<file path="src/rtl/id_ex_stage.sv">
// ID/EX pipeline register with load-use hazard detection, EX/MEM and MEM/WB operand
// forwarding, and immediate sign extension. It drives the ALU X/Y operands and the opcode.
module id_ex_stage #(
  parameter int DATA_W = 16,
  parameter int REG_AW = 3,
  parameter int IMM_W  = 6
) (
  input  logic              clk,
  input  logic              rst,
  input  logic              flush,
  input  logic              id_valid,
  input  logic [REG_AW-1:0] id_rs,
  input  logic [REG_AW-1:0] id_rt,
  input  logic [REG_AW-1:0] id_dest,
  input  logic [DATA_W-1:0] id_rs_data,
  input  logic [DATA_W-1:0] id_rt_data,
  input  logic [IMM_W-1:0]  id_imm,
  input  logic              id_alu_src,
  input  logic [2:0]        id_alu_op,
  input  logic [3:0]        id_ctrl,
  input  logic              exmem_reg_write,
  input  logic [REG_AW-1:0] exmem_dest,
  input  logic [DATA_W-1:0] exmem_result,
  input  logic              memwb_reg_write,
  input  logic [REG_AW-1:0] memwb_dest,
  input  logic [DATA_W-1:0] memwb_result,
  output logic              stall,
  output logic              ex_valid,
  output logic [REG_AW-1:0] ex_dest,
  output logic [3:0]        ex_ctrl,
  output logic [DATA_W-1:0] alu_x,
  output logic [DATA_W-1:0] alu_y,
  output logic [2:0]        alu_opcod,
  output logic [DATA_W-1:0] ex_store_data
);

  // Control bundle bit positions: {mem_read, mem_write, reg_write, mem_to_reg}.
  localparam int CTRL_MEM_READ  = 3;
  localparam int CTRL_MEM_WRITE = 2;

  logic              r_ex_valid;
  logic [REG_AW-1:0] r_ex_dest;
  logic [3:0]        r_ex_ctrl;
  logic [2:0]        r_alu_op;
  logic [REG_AW-1:0] r_rs;
  logic [REG_AW-1:0] r_rt;
  logic [DATA_W-1:0] r_rs_data;
  logic [DATA_W-1:0] r_rt_data;
  logic [IMM_W-1:0]  r_imm;
  logic              r_alu_src;

  logic              w_stall;
  logic              w_rt_used;
  logic [DATA_W-1:0] w_fwd_a;
  logic [DATA_W-1:0] w_fwd_b;
  logic [DATA_W-1:0] w_imm_ext;

  // The rt field matters to a hazard when it feeds the ALU or is the data being stored.
  assign w_rt_used = !id_alu_src || id_ctrl[CTRL_MEM_WRITE];
  assign w_stall   = r_ex_valid && r_ex_ctrl[CTRL_MEM_READ] && (r_ex_dest != '0) &&
                     id_valid && ((r_ex_dest == id_rs) || ((r_ex_dest == id_rt) && w_rt_used));

  always_ff @(posedge clk) begin
    // NOTE: non-blocking assignments keep every pipeline register sampling pre-edge values.
    if (rst || flush || w_stall) begin
      r_ex_valid <= 1'b0;
      r_ex_dest  <= '0;
      r_ex_ctrl  <= '0;
      r_alu_op   <= '0;
      r_rs       <= '0;
      r_rt       <= '0;
      r_rs_data  <= '0;
      r_rt_data  <= '0;
      r_imm      <= '0;
      r_alu_src  <= 1'b0;
    end else begin
      r_ex_valid <= id_valid;
      r_ex_dest  <= id_dest;
      r_ex_ctrl  <= id_valid ? id_ctrl : 4'b0000;
      r_alu_op   <= id_alu_op;
      r_rs       <= id_rs;
      r_rt       <= id_rt;
      r_rs_data  <= id_rs_data;
      r_rt_data  <= id_rt_data;
      r_imm      <= id_imm;
      r_alu_src  <= id_alu_src;
    end
  end

  // Register 0 always reads as zero; EX/MEM wins over MEM/WB as the younger result.
  function automatic logic [DATA_W-1:0] fwd_operand(
    input logic [REG_AW-1:0] src,
    input logic [DATA_W-1:0] reg_val,
    input logic              em_we,
    input logic [REG_AW-1:0] em_dest,
    input logic [DATA_W-1:0] em_val,
    input logic              mw_we,
    input logic [REG_AW-1:0] mw_dest,
    input logic [DATA_W-1:0] mw_val
  );
    if (src == '0)                        return '0;
    else if (em_we && (em_dest == src))   return em_val;
    else if (mw_we && (mw_dest == src))   return mw_val;
    else                                  return reg_val;
  endfunction

  assign w_fwd_a   = fwd_operand(r_rs, r_rs_data, exmem_reg_write, exmem_dest, exmem_result,
                                 memwb_reg_write, memwb_dest, memwb_result);
  assign w_fwd_b   = fwd_operand(r_rt, r_rt_data, exmem_reg_write, exmem_dest, exmem_result,
                                 memwb_reg_write, memwb_dest, memwb_result);
  assign w_imm_ext = {{(DATA_W-IMM_W){r_imm[IMM_W-1]}}, r_imm};

  assign stall         = w_stall;
  assign ex_valid      = r_ex_valid;
  assign ex_dest       = r_ex_dest;
  assign ex_ctrl       = r_ex_ctrl;
  assign alu_opcod     = r_alu_op;
  assign alu_x         = w_fwd_a;
  assign alu_y         = r_alu_src ? w_imm_ext : w_fwd_b;
  assign ex_store_data = w_fwd_b;

endmodule

</file>
<file path="config.mk">
export PLATFORM = ihp-sg13g2
export DESIGN_NAME = id_ex_stage
export DESIGN_NICKNAME = d
export VERILOG_FILES = /design/src/rtl/id_ex_stage.sv
export SDC_FILE = /design/constraint.sdc
export NUM_CORES = 1
export LEC_CHECK = 0
export ABC_CLOCK_PERIOD_IN_PS = 1300
export BUFFER_PORTS_ARGS = -buffer_cell sg13g2_buf_2
export CAP_MARGIN = 20
export CORE_MARGIN = 20
export CORE_UTILIZATION = 40
export CTS_CLUSTER_DIAMETER = 100
export DETAILED_ROUTE_END_ITERATION = 12
export PLACE_DENSITY = 0.78
export SLEW_MARGIN = 10
export SYNTH_ARGS = -nofsm -noshare
export SYNTH_HDL_FRONTEND = slang
export SYNTH_SLANG_ARGS = --single-unit
</file>
<file path="constraint.sdc">
create_clock -name clk -period 1.3 [get_ports clk]
set_input_delay 0.195 -clock clk [delete_from_list [all_inputs] [get_ports clk]]
set_output_delay 0.195 -clock clk [all_outputs]
set_load 0.1 [all_outputs]
</file>
<file path="ihp-sg13g2_excerpts/config.mk">
# Some lines of ihp-sg13g2/config.mk
# A value set with ?= is a default, which the design's own settings replace.
export DONT_USE_CELLS += \
sg13g2_lgcp_1 \
sg13g2_sighold \
sg13g2_slgcp_1 \
sg13g2_dfrbp_2
export IO_PLACER_V ?= Metal2
export IO_PLACER_H ?= Metal3
export CORE_MARGIN ?= 17.5
export PLACE_DENSITY ?= 0.65
export MIN_ROUTING_LAYER    ?= Metal2
export MAX_ROUTING_LAYER    ?= Metal5
</file>
<file path="ihp-sg13g2_excerpts/tech.lef">
# Some lines of ihp-sg13g2/lef/sg13g2_tech.lef
LAYER Metal1
  TYPE ROUTING ;
  DIRECTION HORIZONTAL ;
  PITCH 0.42 ;
  WIDTH 0.16 ;
END Metal1
LAYER Metal2
  TYPE ROUTING ;
  DIRECTION VERTICAL ;
  PITCH 0.48 ;
  WIDTH 0.20 ;
END Metal2
LAYER Metal3
  TYPE ROUTING ;
  DIRECTION HORIZONTAL ;
  PITCH 0.42 ;
  WIDTH 0.20 ;
END Metal3
LAYER Metal4
  TYPE ROUTING ;
  DIRECTION VERTICAL ;
  PITCH 0.48 ;
  WIDTH 0.20 ;
END Metal4
LAYER Metal5
  TYPE ROUTING ;
  DIRECTION HORIZONTAL ;
  PITCH 0.42 ;
  WIDTH 0.20 ;
END Metal5
# Some lines of ihp-sg13g2/lef/sg13g2_stdcell.lef
SITE CoreSite
  CLASS CORE ;
  SIZE 0.48 BY 3.78 ;
END CoreSite
</file>
<file path="ihp-sg13g2_excerpts/setRC.tcl">
# Some lines of ihp-sg13g2/setRC.tcl
# kohm/um and pF/um, for estimates until the routed wires are extracted.
set_layer_rc -layer Metal2 -resistance 2.53519E-03 -capacitance 1.69121E-04
set_layer_rc -layer Metal3 -resistance 1.54329E-03 -capacitance 1.82832E-04
set_layer_rc -layer Metal4 -resistance 6.31424E-04 -capacitance 1.66454E-04
set_layer_rc -layer Metal5 -resistance 6.84051E-04 -capacitance 8.57431E-05
set_wire_rc -signal -resistance 2.07259E-03 -capacitance 1.73072E-04
set_wire_rc -clock -resistance 2.48603E-03 -capacitance 1.44812E-04
</file>
<file path="ihp-sg13g2_excerpts/cells.lib">
/* An excerpt, not the whole library; the values are those that the flow read. Cells: for some kinds
   of gate, the type with the most instances after synthesis of run 1. Some cells of the worst setup
   path after layout of run 1 are included. Some of that path's arcs have their delay table, in
   full. Other cells, attributes and tables are omitted. */
/* ihp-sg13g2/lib/sg13g2_stdcell_typ_1p20V_25C.lib */
library (sg13g2_stdcell_typ_1p20V_25C) {
  delay_model : table_lookup;
  capacitive_load_unit (1,pf);
  leakage_power_unit : "1pW";
  time_unit : "1ns";
  voltage_unit : "1V";
  nom_temperature : 25;
  nom_voltage : 1.2;
  operating_conditions (sg13g2_stdcell_typ_1p20V_25C) {
    process : 1;
    temperature : 25;
    voltage : 1.2;
  }
  lu_table_template (TIMING_DELAY_7x7ds1) {
    variable_1 : input_net_transition;
    variable_2 : total_output_net_capacitance;
  }
  cell (sg13g2_buf_2) {
    area : 9.072;
    pin (X) {
      direction : "output";
      function : "A";
      timing () {
        related_pin : "A";
        timing_sense : positive_unate;
        timing_type : combinational;
        cell_fall (TIMING_DELAY_7x7ds1) {
          index_1 ("0.0186, 0.0966, 0.174, 0.3294, 0.6408, 1.263, 2.5074");
          index_2 ("0.001, 0.0468, 0.078, 0.1296, 0.216, 0.36, 0.6");
          values ( \
            "0.0610477, 0.122568, 0.157706, 0.215185, 0.311077, 0.470558, 0.736255", \
            "0.0973287, 0.160149, 0.195372, 0.252816, 0.348678, 0.508213, 0.773823", \
            "0.121182, 0.185907, 0.221283, 0.278717, 0.374545, 0.533945, 0.799671", \
            "0.154834, 0.224317, 0.259635, 0.317004, 0.4127, 0.572011, 0.837483", \
            "0.200369, 0.278554, 0.314848, 0.371552, 0.466412, 0.625818, 0.890958", \
            "0.25536, 0.348347, 0.386094, 0.442896, 0.537948, 0.696205, 0.961124", \
            "0.323575, 0.436744, 0.478766, 0.539276, 0.635419, 0.794093, 1.05872" \
          );
        }
      }
    }
    pin (A) {
      direction : "input";
      capacitance : 0.00261926;
    }
  }
  cell (sg13g2_inv_1) {
    area : 5.4432;
    cell_leakage_power : 63.0032;
    pin (Y) {
      direction : "output";
      function : "!(A)";
    }
    pin (A) {
      direction : "input";
      capacitance : 0.00286745;
    }
  }
  cell (sg13g2_nor3_1) {
    area : 9.072;
    cell_leakage_power : 95.0841;
    pin (Y) {
      direction : "output";
      function : "!(A+B+C)";
    }
    pin (A) {
      direction : "input";
      capacitance : 0.00301098;
    }
    pin (B) {
      direction : "input";
      capacitance : 0.00302226;
    }
    pin (C) {
      direction : "input";
      capacitance : 0.00289876;
    }
  }
  cell (sg13g2_o21ai_1) {
    area : 9.072;
    cell_leakage_power : 126.64;
    pin (Y) {
      direction : "output";
      function : "!((A1+A2)*B1)";
      timing () {
        related_pin : "A1";
        timing_sense : negative_unate;
        timing_type : combinational;
        cell_rise (TIMING_DELAY_7x7ds1) {
          index_1 ("0.0186, 0.0966, 0.174, 0.3294, 0.6408, 1.263, 2.5074");
          index_2 ("0.001, 0.0234, 0.039, 0.0648, 0.108, 0.18, 0.3");
          values ( \
            "0.0668415, 0.223627, 0.330984, 0.508018, 0.804765, 1.29807, 2.12143", \
            "0.0953483, 0.256032, 0.363672, 0.540956, 0.837477, 1.33134, 2.15476", \
            "0.113884, 0.283765, 0.391799, 0.569293, 0.86581, 1.36012, 2.18272", \
            "0.14018, 0.334521, 0.447091, 0.626565, 0.923634, 1.41808, 2.24234", \
            "0.177062, 0.419033, 0.545726, 0.737104, 1.04045, 1.5361, 2.35958", \
            "0.230108, 0.545586, 0.69841, 0.92049, 1.25197, 1.76604, 2.59242", \
            "0.311662, 0.729801, 0.929623, 1.20332, 1.59581, 2.17108, 3.04503" \
          );
        }
      }
    }
    pin (A1) {
      direction : "input";
      capacitance : 0.00337155;
    }
    pin (A2) {
      direction : "input";
      capacitance : 0.0033406;
    }
    pin (B1) {
      direction : "input";
      capacitance : 0.00320963;
    }
  }
  cell (sg13g2_xnor2_1) {
    area : 14.5152;
    pin (Y) {
      direction : "output";
      function : "!(A^B)";
      timing () {
        related_pin : "A";
        timing_sense : non_unate;
        timing_type : combinational;
        cell_rise (TIMING_DELAY_7x7ds1) {
          index_1 ("0.0186, 0.0966, 0.174, 0.3294, 0.6408, 1.263, 2.5074");
          index_2 ("0.001, 0.0234, 0.039, 0.0648, 0.108, 0.18, 0.3");
          values ( \
            "0.0543961, 0.186415, 0.276347, 0.425112, 0.673708, 1.0878, 1.77715", \
            "0.0819378, 0.218583, 0.308879, 0.457737, 0.706543, 1.12047, 1.81123", \
            "0.0990472, 0.246367, 0.337443, 0.486359, 0.735361, 1.15033, 1.8393", \
            "0.12188, 0.295512, 0.392438, 0.544284, 0.793939, 1.20834, 1.89846", \
            "0.150674, 0.374493, 0.486539, 0.652652, 0.911142, 1.32857, 2.01918", \
            "0.186094, 0.487448, 0.627663, 0.825129, 1.11529, 1.55645, 2.25615", \
            "0.232454, 0.638056, 0.827124, 1.08221, 1.43543, 1.94333, 2.70026" \
          );
        }
      }
    }
    pin (A) {
      direction : "input";
      capacitance : 0.00562179;
    }
    pin (B) {
      direction : "input";
      capacitance : 0.00508831;
    }
  }
}
</file>
== Use of the excerpt's cells after synthesis of run 1 ==
{| class="wikitable"
|+ Instances and area
! cell type !! count !! area of all instances (µm²)
|-
| inv_1 || 85 || 462.7
|-
| nor3_1 || 72 || 653.2
|-
| o21ai_1 || 64 || 580.6
|-
| xnor2_1 || 15 || 217.7
|-
| buf_2 || 6 || 54.4
|-
| other types (19) || 179 || 4062.4
|-
| all cells || 421 || 6031.1
|}

== Worst setup path after layout of run 1, arc by arc ==
Loads are pin plus wire capacitance. Wire resistance can move a delay away from a plain table lookup.

* Path kind: reg-to-output
* Launch clock arrival: 0.2344 ns

{| class="wikitable"
|+ Arcs
! cell type !! timing arc !! transitions !! wire delay to the input (ns) !! input slew (ns) !! fanout !! load (pF) !! cell delay (ns) !! arrival at the output (ns)
|-
| dfrbpq_2 || CLK->Q || rise->rise || 0.0000 || 0.0532 || 2 || 0.0233 || 0.2189 || 0.4533
|-
| buf_8 || A->X || rise->rise || 0.0004 || 0.0592 || 2 || 0.0149 || 0.0810 || 0.5346
|-
| xnor2_1 || A->Y || rise->rise || 0.0003 || 0.0228 || 2 || 0.0137 || 0.1306 || 0.6655
|-
| and4_2 || A->X || rise->rise || 0.0002 || 0.1391 || 3 || 0.0347 || 0.2629 || 0.9286
|-
| buf_1 || A->X || rise->rise || 0.0005 || 0.1060 || 1 || 0.0038 || 0.0937 || 1.0229
|-
| a221oi_1 || C1->Y || rise->fall || 0.0000 || 0.0285 || 1 || 0.0037 || 0.0349 || 1.0578
|-
| buf_2 || A->X || fall->fall || 0.0000 || 0.0829 || 2 || 0.0180 || 0.1140 || 1.1718
|-
| o21ai_1 || A1->Y || fall->rise || 0.0006 || 0.0409 || 1 || 0.0230 || 0.2296 || 1.4020
|-
| buf_16 || A->X || rise->rise || 0.0004 || 0.2528 || 1 || 0.1053 || 0.1574 || 1.5598
|}

* Arrival: 1.5619 ns
* Data required time: 1.1050 ns
* Slack: -0.4569 ns

==> flow_summary_export.csv, run 1 <==
group,metric,value,unit
finish,layout-drive-gt1-share,0.363,
placed_design,io_buffers,158,
placed_design,place_area,0.0102,mm²
drt,wirelength,22100,µm
finish,fill_cells,551,
floorplanning,start_util,0.420,
finish,design_area,0.0109,mm²
clocking,cts_tree,"built",
clocking,cts_root_buf,"buf_4",
sta,rsz0062_at_grt,"true",
run_status,outcome,"complete, but fails checks",
setup_path,crit_start,"r_rt[1]",
sta,clock.fmax,569,MHz
finish,antennaDiodeCount,0,
clocking,cts_max_level,3,
logic_synthesis,ys_warn_count,1,
logic_synthesis,syn_avg_cell_area,14.3,µm²
drt,antenna_left,0,
pwr,clockPowerShare,0.160,
pwr,intPower,3.26,mW
run_status,violations,"negative setup slack",
floorplanning,tap_cells,0,
setup_path,r2r-start,"ex_dest[1]",
drt,initialDrtViolationCount,336,
clocking,worstSkewPairLatency,0.24,ns
drt,drc,0,
global_routing,grt_max_degree,9,
logic_synthesis,ys_ff_latch,56,
pwr,power_frac_comb,0.284,
finish,area_delta_synth_final,80.1,%
drt,drt_first_pass_iters,4,
placed_design,place_hpwl,16300,µm
logic_synthesis,synth_comb_area_leader,"simple AND/OR/NAND/NOR gates",
worst_hold_path,hold_path.class,"primary input to register",
setup_path,required,1.11,ns
sta,fin_crit,1.76,ns
floorplanning,row_count,31,
sta,drv_fanout,0,
floorplanning,die-area,0.0265,mm²
clocking,path_clk_slew,0.06,ns
floorplanning,ios,159,
drt,wl_metal3,8780,µm
setup_path,endpoint_kind,"primary output",
global_routing,grt_pass1_wl,29900,µm
logic_synthesis,synthDistinctLibCells,24,
pwr,switching_share,0.252,
logic_synthesis,mappedNetlistArea,0.00603,mm²
floorplanning,die_y,163,µm
logic_synthesis,synth_mux_area_frac,0.0481,
run,cap_violations,0,
pwr,p_seq_frac,0.555,
sta,hold_violations,0,
sta,finalCritPeriodShare,1.35,
logic_synthesis,syn_inst,421,
finish,stdcell_count,721,
setup_path,worstSetupPathType,"register to primary output",
sta,setup_ws,-0.457,ns
drt,vias,4239,
sta,relSlewSlack,0.899,
drt,wl_metal4,2030,µm
pwr,power.switching,1.10,mW
logic_synthesis,synth_simple_gate_area_frac,0.168,
setup_path,arrival,1.56,ns
setup_path,start_kind,"register",
logic_synthesis,synth-main-ff-cell,"dfrbpq_1",
floorplanning,chipWidth,163,µm
pwr,p_leak,360,nW
drt,wl_metal2,11300,µm
placed_design,gp_congestion,0.565,
sta,tns,-15.33,ns
finish,mostFrequentLayoutCell,"buf_2",
clocking,cts.sinks,56,
clocking,cts_hold_buf,0,
sta,fin_skew,0.00726,ns
setup_path,crit_fanout,3,
global_routing,grt-ovfl-total,0,
sta,tightest_slew,0.253,ns
finish,layout.nets,815,
logic_synthesis,synth_compound_area_frac,0.160,
floorplanning,core_area,0.0143,mm²
global_routing,grt_pass1_vias,4014,
worst_hold_path,hp-start,"id_ctrl[0]",
global_routing,track_usage,0.103,
finish,layout_common_cells,"buf_2 (134), inv_1 (85), nor3_1 (70)",
clocking,clockBufferDepth,2,
sta,slew_viol_final,0,
drt,viasPerCell,5.88,
sta,setup_viol,48,
pwr,pwr_density_cell,401,mW/mm²
pwr,p_total,4.36,mW
placed_design,placed_cells,673,
drt,detail_route.wl_per_cell,30.7,µm
global_routing,antenna_found_initial,0,
finish,fin_util,0.757,
logic_synthesis,synth_xor_area_frac,0.0433,
clocking,cts_made_buffers,9,
pwr,vdd_drop_max,0.00363,V
logic_synthesis,ys_seq_area_frac,0.455,
cells in the mapped netlist, types with 3 or more instances:
| library cell | instances | area [µm²] |
|---|---|---|
| nor3_1 | 72 | 653 |
| xor2_1 | 3 | 43.5 |
| buf_1 | 27 | 196 |
| nand4_1 | 5 | 54.4 |
| buf_2 | 6 | 54.4 |
| nor2_1 | 17 | 123 |
| a221oi_1 | 16 | 232 |
| xnor2_1 | 15 | 218 |
| inv_1 | 85 | 463 |
| dfrbpq_1 | 56 | 2740 |
| or3_1 | 3 | 38.1 |
| mux2_1 | 16 | 290 |
| o21ai_1 | 64 | 581 |
| a21oi_1 | 17 | 154 |
| nand2_1 | 10 | 72.6 |
flip-flops by register name, indices dropped and copies added, names as in the netlist:
signal     flops
r_rs_data     16
r_rt_data     16
r_imm          6
ex_ctrl        4
alu_opcod      3
ex_dest        3
r_rs           3
r_rt           3
ex_valid       1
r_alu_src      1
timing repair:
action                     4_1_cts  5_1_grt
setup endpoints to repair       49       49
pin swaps                       33       41
setup buffers                   18       15
resized for setup               29       18
logic make-up after synthesis:
kind of cell    Yosys count
buf+inv                 120
simple gates            113
compound gates           97
flops                    56
xor+xnor                 18
mux                      16
other cells               1
critical path: stages (launching register included):
cell and delay [ns]:
dfrbpq_2 0.22, buf_8 0.08, xnor2_1 0.13, and4_2 0.26, buf_1 0.09, a221oi_1 0.03
buf_2 0.11, o21ai_1 0.23, buf_16 0.16
power groups by stage:
stage | logic, mW | registers (mW) | clock network (mW)
floorplan | 0.534 | 2.48 | 0
global placement | 1.10 | 2.45 | 0
detailed placement | 1.13 | 2.45 | 0
CTS | 1.17 | 2.42 | 0.693
global route | 1.29 | 2.42 | 0.763
finish | 1.24 | 2.42 | 0.698
metal layers:
| metal | GRT usage | share of wire | vias up |
|---|---|---|---|
| Metal3 | 0.147 | 0.40 | 289 |
| Metal4 | 0.00555 | 0.092 | 2 |
| Metal2 | 0.277 | 0.51 | 1967 |
| Metal1 | - | - | 1981 |
| Metal5 | 0 | 0.00014 | - |
path summary, 6_finish.rpt:
check / endpoint / slack (ns) / cells after the start
worst max-delay path: alu_y[5] / -0.46 / 8
worst min-delay path: ex_ctrl[0] / 0.10 / 3
worst max register to register: r_rt_data[14] / 0.07 / 7
worst min register to register: r_rs_data[0] / 0.57 / 4
cell type report:
| class | count | area (µm²) | share of cell area |
|---|---|---|---|
| timing repair buffer | 264 | 4350 | 0.401 |
| inverter | 85 | 463 | 0.0426 |
| sequential | 56 | 2760 | 0.254 |
| multi-input combinational | 244 | 2700 | 0.249 |
| clock buffer | 16 | 181 | 0.0167 |
| tie | 56 | 406 | 0.0374 |
per-stage QoR:
| step | setup WS [ns] | hold WS (ns) |
|---|---|---|
| after global routing | -0.520 | 0.0877 |
| final | -0.457 | 0.101 |
| after global placement | -0.160 | 0.345 |
| after CTS | -0.396 | 0.0941 |
| after floorplan | -0.448 | 0.279 |
| after detailed placement | -0.208 | 0.349 |
No activity file was read; power rests on OpenSTA's default activity.
==> run 2, diff against run 1 <==
==> constraint.sdc (replaced) <==
create_clock -name clk -period 1.3 [get_ports clk]
set_input_delay 0.065 -clock clk [delete_from_list [all_inputs] [get_ports clk]]
set_output_delay 0.065 -clock clk [all_outputs]
set_load 0.1 [all_outputs]
==> flow_summary_export.csv, run 2 (synthesis gave the netlist of run 1 again) <==
group,metric,value,unit
drt,vias,4319,
setup_path,r2r_setup_slack,0.15,ns
clocking,cts_max_level,3,
setup_path,worstSetupPathType,"register to primary output",
pwr,p_leak,345,nW
floorplanning,die-area,0.0265,mm²
sta,setup_ws,-0.368,ns
floorplanning,chipWidth,163,µm
global_routing,grt.busiest_layer,"Metal2",
sta,rsz0062_at_grt,"true",
setup_path,critical-path-slowest-cell,"or4_1",
placed_design,place_hpwl,15600,µm
setup_path,cp_slowest_stage_delay,0.30,ns
clocking,cts_root_buf,"buf_4",
run_status,violations,"negative setup slack",
setup_path,worst_r2r_path_depth,6,
placed_design,placed_cells,658,
global_routing,metal4_usage,0.00295,
worst_hold_path,holdPathEnd,"r_rt[2]",
global_routing,antenna_found_initial,0,
sta,tightest_slew,0.292,ns
drt,drt_first_pass_iters,5,
clocking,worstSkewPairLatency,0.23,ns
setup_path,path_cells,"xor2_1 > or4_1 > buf_8 > buf_8 > a221oi_1 > buf_2 > o21ai_1 > buf_8",
drt,viasPerCell,5.74,
global_routing,grt_pass1_vias,4257,
run,cap_violations,0,
finish,reg_top3,"r_rs_data x16, r_rt_data x16, r_imm x6",
floorplanning,ios,159,
worst_hold_path,hold_path.class,"primary input to register",
sta,finalCritPeriodShare,1.28,
pwr,pwr_density_cell,385,mW/mm²
global_routing,grt_pass1_wl,32500,µm
floorplanning,tap_cells,0,
sta,setup_viol,48,
floorplanning,die_y,163,µm
placed_design,gp_congestion,0.568,
floorplanning,start_util,0.420,
clocking,path_clk_slew,0.05,ns
sta,hold_violations,0,
pwr,p_total,4.36,mW
finish,stdcell_count,752,
sta,fin_crit,1.67,ns
placed_design,io_buffers,158,
clocking,cts.sinks,56,
clocking,clockBufferDepth,2,
global_routing,grt_max_degree,9,
clocking,cts_made_buffers,9,
sta,drv_fanout,0,
pwr,vdd_drop_max,0.00285,V
finish,layout.nets,849,
floorplanning,row_count,31,
setup_path,r2r-start,"ex_dest[0]",
run_status,outcome,"complete, but fails checks",
placed_design,preCtsSetupSlack,-0.121,ns
setup_path,start_kind,"register",
sta,slew_viol_final,0,
drt,drc,0,
finish,area_delta_synth_final,87.9,%
worst_hold_path,min_path_cells,3,
sta,clock.fmax,600,MHz
drt,wirelength,22300,µm
sta,fin_skew,0.00843,ns
drt,initialDrtViolationCount,371,
sta,relSlewSlack,0.884,
global_routing,track_usage,0.111,
global_routing,grt-ovfl-total,0,
finish,mostFrequentLayoutCell,"buf_2",
drt,antenna_left,0,
setup_path,r2r_end,"r_rs_data[9]",
finish,layout-drive-gt1-share,0.326,
setup_path,crit_fanout,3,
clocking,cts_tree,"built",
setup_path,required,1.24,ns
finish,design_area,0.0113,mm²
finish,antennaDiodeCount,0,
setup_path,arrival,1.60,ns
setup_path,worst_path_most_repeated_cell,"buf_8",
floorplanning,core_area,0.0143,mm²
global_routing,metal3_usage,0.149,
global_routing,gr-usage-metal2,0.310,
finish,layout_common_cells,"buf_2 (128), inv_1 (85), nor3_1 (72)",
worst_hold_path,hp-start,"id_rt[2]",
placed_design,place_area,0.00978,mm²
setup_path,endpoint_kind,"primary output",
drt,detail_route.wl_per_cell,29.7,µm
==> run 2: cell count changes in the layout (fill, tap and decap cells not counted) <==
| cell | delta |
|---|---|
| buf_1 | -8 |
| buf_16 | -4 |
| buf_2 | -6 |
| buf_4 | -1 |
| buf_8 | -2 |
| dlygate4sd3_1 | +52 |
| nor2_1 | +2 |
| nor2_2 | -2 |
| nor3_1 | +2 |
| nor3_2 | -2 |
==> run 2: cell type report <==
type / count / area (µm²)
tie: 56 / 406
clock buffer: 13 / 160
inverter: 85 / 463
fill: 487 / 3010
timing repair buffer: 298 / 4870
sequential: 56 / 2760
multi-input combinational: 244 / 2680
==> run 2: worst max-delay path by stage <==
| stage | from | cells past startpoint | slack [ns] | endpoint |
|---|---|---|---|---|
| after floorplan | r_rt[2] | 6 | -0.32 | alu_y[10] |
| final | r_rt[0] | 8 | -0.37 | alu_y[7] |
| after detailed placement | r_rt[1] | 6 | -0.12 | alu_y[10] |
| after global routing | r_rt[0] | 7 | -0.44 | alu_y[9] |
| after global placement | r_rt[1] | 6 | -0.02 | alu_y[8] |
| after CTS | r_rt[1] | 7 | -0.28 | alu_y[12] |
==> run 2: per-stage QoR <==
step / utilization / setup TNS, ns / hold WS [ns]
2_1_floorplan: - / -6.65 / 0.149
3_3_place_gp: 0.682 / -0.0997 / 0.215
3_5_place_dp: 0.682 / -1.19 / 0.220
4_1_cts: 0.779 / -7.37 / 0.0104
5_1_grt: 0.790 / -14.53 / 0.00875
6_report: 0.790 / -10.78 / 0.0113
==> run 2: what timing repair did <==
action                                  CTS  global route
endpoints found under the hold margin    52             0
gates resized for setup                  46            20
hold buffers                             52             0
setup buffers                            21             9
pin swaps                                45            33
endpoints found under the setup margin   49            56
==> run 2: where the power goes <==
part / switching (mW) / internal, mW
Clock: 0.359 / 0.290
Combinational: 0.693 / 0.597
Sequential: 0.0233 / 2.40
Total: 1.08 / 3.28
==> run 2: routing by layer <==
layer | up-vias | wire [µm]
Metal5 | - | 17
Metal1 | 2045 | -
Metal2 | 2032 | 12000
Metal4 | 4 | 1500
Metal3 | 238 | 8770
==> run 2: critical path, delay by kind of cell (launching register included) <==
kind,cells,cell delay (ns)
buffers and inverters,4,0.47
and+or+nand+nor,1,0.30
AOI/OAI and AO/OA,2,0.28
DFF,1,0.20
xor gates and xnor gates,1,0.13
==> run 3, diff against run 2 <==
--- a/config.mk
+++ b/config.mk
@@ -13,5 +13,7 @@
 export CTS_CLUSTER_DIAMETER = 100
 export DETAILED_ROUTE_END_ITERATION = 12
+export MAX_ROUTING_LAYER = Metal4
 export PLACE_DENSITY = 0.78
+export SETUP_SLACK_MARGIN = 0.1
 export SLEW_MARGIN = 10
 export SYNTH_ARGS = -nofsm -noshare
==> constraint.sdc (replaced) <==
create_clock -name clk -period 1.3 [get_ports clk]
set_input_delay 0.26 -clock clk [delete_from_list [all_inputs] [get_ports clk]]
set_output_delay 0.26 -clock clk [all_outputs]
set_load 0.1 [all_outputs]
==> flow_summary_export.csv, run 3 (synthesis gave the netlist of run 1 again) <==
group,metric,value,unit
run_status,outcome,"complete, but fails checks",
run_status,violations,"negative setup slack",
sta,rsz0062_at_grt,"true",
setup_path,endpoint_kind,"primary output",
sta,setup_ws,-0.548,ns
clocking,cts_tree,"built",
pwr,p_seq_frac,0.554,
drt,antenna_left,0,
setup_path,arrival,1.59,ns
finish,fill_cells,512,
placed_design,preCtsSetupSlack,-0.340,ns
pwr,switching_share,0.254,
sta,relSlewSlack,0.902,
clocking,worstSkewPairLatency,0.23,ns
setup_path,worstSetupPathType,"register to primary output",
drt,drc,0,
pwr,power.switching,1.11,mW
setup_path,critical-path-slowest-cell,"dfrbpq_2",
finish,layout.nets,810,
pwr,intPower,3.26,mW
finish,layout-drive-gt1-share,0.373,
floorplanning,ios,159,
setup_path,cpLargestDelayFamily,"buffers and inverters",
drt,initialDrtViolationCount,269,
setup_path,path_cells,"buf_8 > xnor2_1 > nand4_1 > buf_4 > buf_8 > buf_8 > o21ai_1 > nor2_1 > buf_16",
drt,maxUsedRoutingLayer,"Metal4",
pwr,p_leak,359,nW
drt,viasPerCell,5.83,
sta,hold_violations,0,
sta,tightest_slew,0.245,ns
placed_design,place_area,0.0103,mm²
global_routing,grt_pass1_vias,4038,
drt,wl_metal4,1970,µm
finish,design_area,0.0111,mm²
sta,slew_viol_final,0,
setup_path,required,1.04,ns
drt,wirelength,23000,µm
setup_path,cp_slowest_stage_delay,0.22,ns
pwr,pwr_density_cell,395,mW/mm²
sta,fin_hold_ws,0.172,ns
floorplanning,die-area,0.0265,mm²
placed_design,place_hpwl,16200,µm
sta,fin_skew,0.00778,ns
setup_path,crit_fanout,8,
global_routing,grt_max_degree,9,
finish,layout_common_cells,"buf_2 (122), inv_1 (85), o21ai_1 (64)",
drt,vias,4171,
run,cap_violations,0,
global_routing,track_usage,0.145,
setup_path,worst_path_most_repeated_cell,"buf_8",
floorplanning,start_util,0.420,
drt,drt_first_pass_iters,5,
finish,reg_top3,"r_rs_data x16, r_rt_data x16, r_imm x6",
setup_path,cp_num_buf_inv,5,
clocking,path_clk_slew,0.06,ns
pwr,clockPowerShare,0.162,
setup_path,start_kind,"register",
clocking,cts.sinks,56,
clocking,cts_hold_buf,0,
worst_hold_path,hold_path.class,"primary input to register",
sta,setup_viol,48,
drt,wl_metal2,12000,µm
pwr,p_total,4.37,mW
clocking,clockBufferDepth,2,
finish,area_delta_synth_final,83.5,%
global_routing,antenna_found_initial,0,
pwr,power_frac_comb,0.284,
sta,finalCritPeriodShare,1.42,
global_routing,grt-ovfl-total,0,
finish,stdcell_count,716,
finish,antennaDiodeCount,0,
pwr,vdd_drop_max,0.00747,V
sta,clock.fmax,541,MHz
floorplanning,tap_cells,0,
drt,detail_route.wl_per_cell,32.1,µm
finish,fin_util,0.772,
floorplanning,chipWidth,163,µm
placed_design,placed_cells,678,
placed_design,io_buffers,158,
floorplanning,die_y,163,µm
clocking,cts_root_buf,"buf_4",
floorplanning,core_area,0.0143,mm²
drt,wl_metal3,9030,µm
placed_design,gp_congestion,0.698,
clocking,cts_made_buffers,9,
global_routing,grt_pass1_wl,30200,µm
finish,mostFrequentLayoutCell,"buf_2",
sta,drv_fanout,0,
sta,fin_crit,1.85,ns
sta,tns,-19.09,ns
clocking,cts_max_level,3,
floorplanning,row_count,31,
==> run 3: repair_timing <==
action	in CTS	in global routing
gates resized for setup	36	31
setup buffers	12	10
pin swaps	31	36
endpoints found under the setup margin	49	71
==> run 3: area by class of cell <==
type | count | area, µm² | area share
Timing Repair Buffer | 259 | 4510 | 0.408
Sequential cell | 56 | 2760 | 0.250
Inverter | 85 | 463 | 0.0418
Clock buffer | 16 | 181 | 0.0164
Tie cell | 56 | 406 | 0.0367
Multi-Input combinational cell | 244 | 2740 | 0.248
==> run 3: metal layers <==
metal	track usage	vias up
Metal4	0.00954	0
Metal2	0.274	1956
Metal1	-	1975
Metal3	0.151	240
Metal5	-	-
==> run 3: worst min-delay path, cell delays in order <==
cell and delay [ns]:
buf_2 0.06, inv_1 0.03, nor3_1 0.03
==> run 3: power groups by stage <==
| stage | Sequential, mW | Clock (mW) | Combinational, mW |
|---|---|---|---|
| after floorplan | 2.48 | 0 | 0.533 |
| after global placement | 2.45 | 0 | 1.11 |
| after detailed placement | 2.45 | 0 | 1.14 |
| after CTS | 2.42 | 0.704 | 1.17 |
| after global routing | 2.42 | 0.775 | 1.29 |
| final | 2.42 | 0.709 | 1.24 |
==> run 3: final timing paths <==
| path | endpoint | slack, ns | start | cells past startpoint |
|---|---|---|---|---|
| worst max-delay path | ex_store_data[9] | -0.55 | r_rt[1] | 9 |
| worst min-delay path | r_imm[3] | 0.17 | id_imm[3] | 3 |
| worst max register to register | r_rt_data[1] | 0.14 | ex_dest[0] | 9 |
| worst min register to register | alu_opcod[0] | 0.75 | ex_ctrl[3] | 7 |
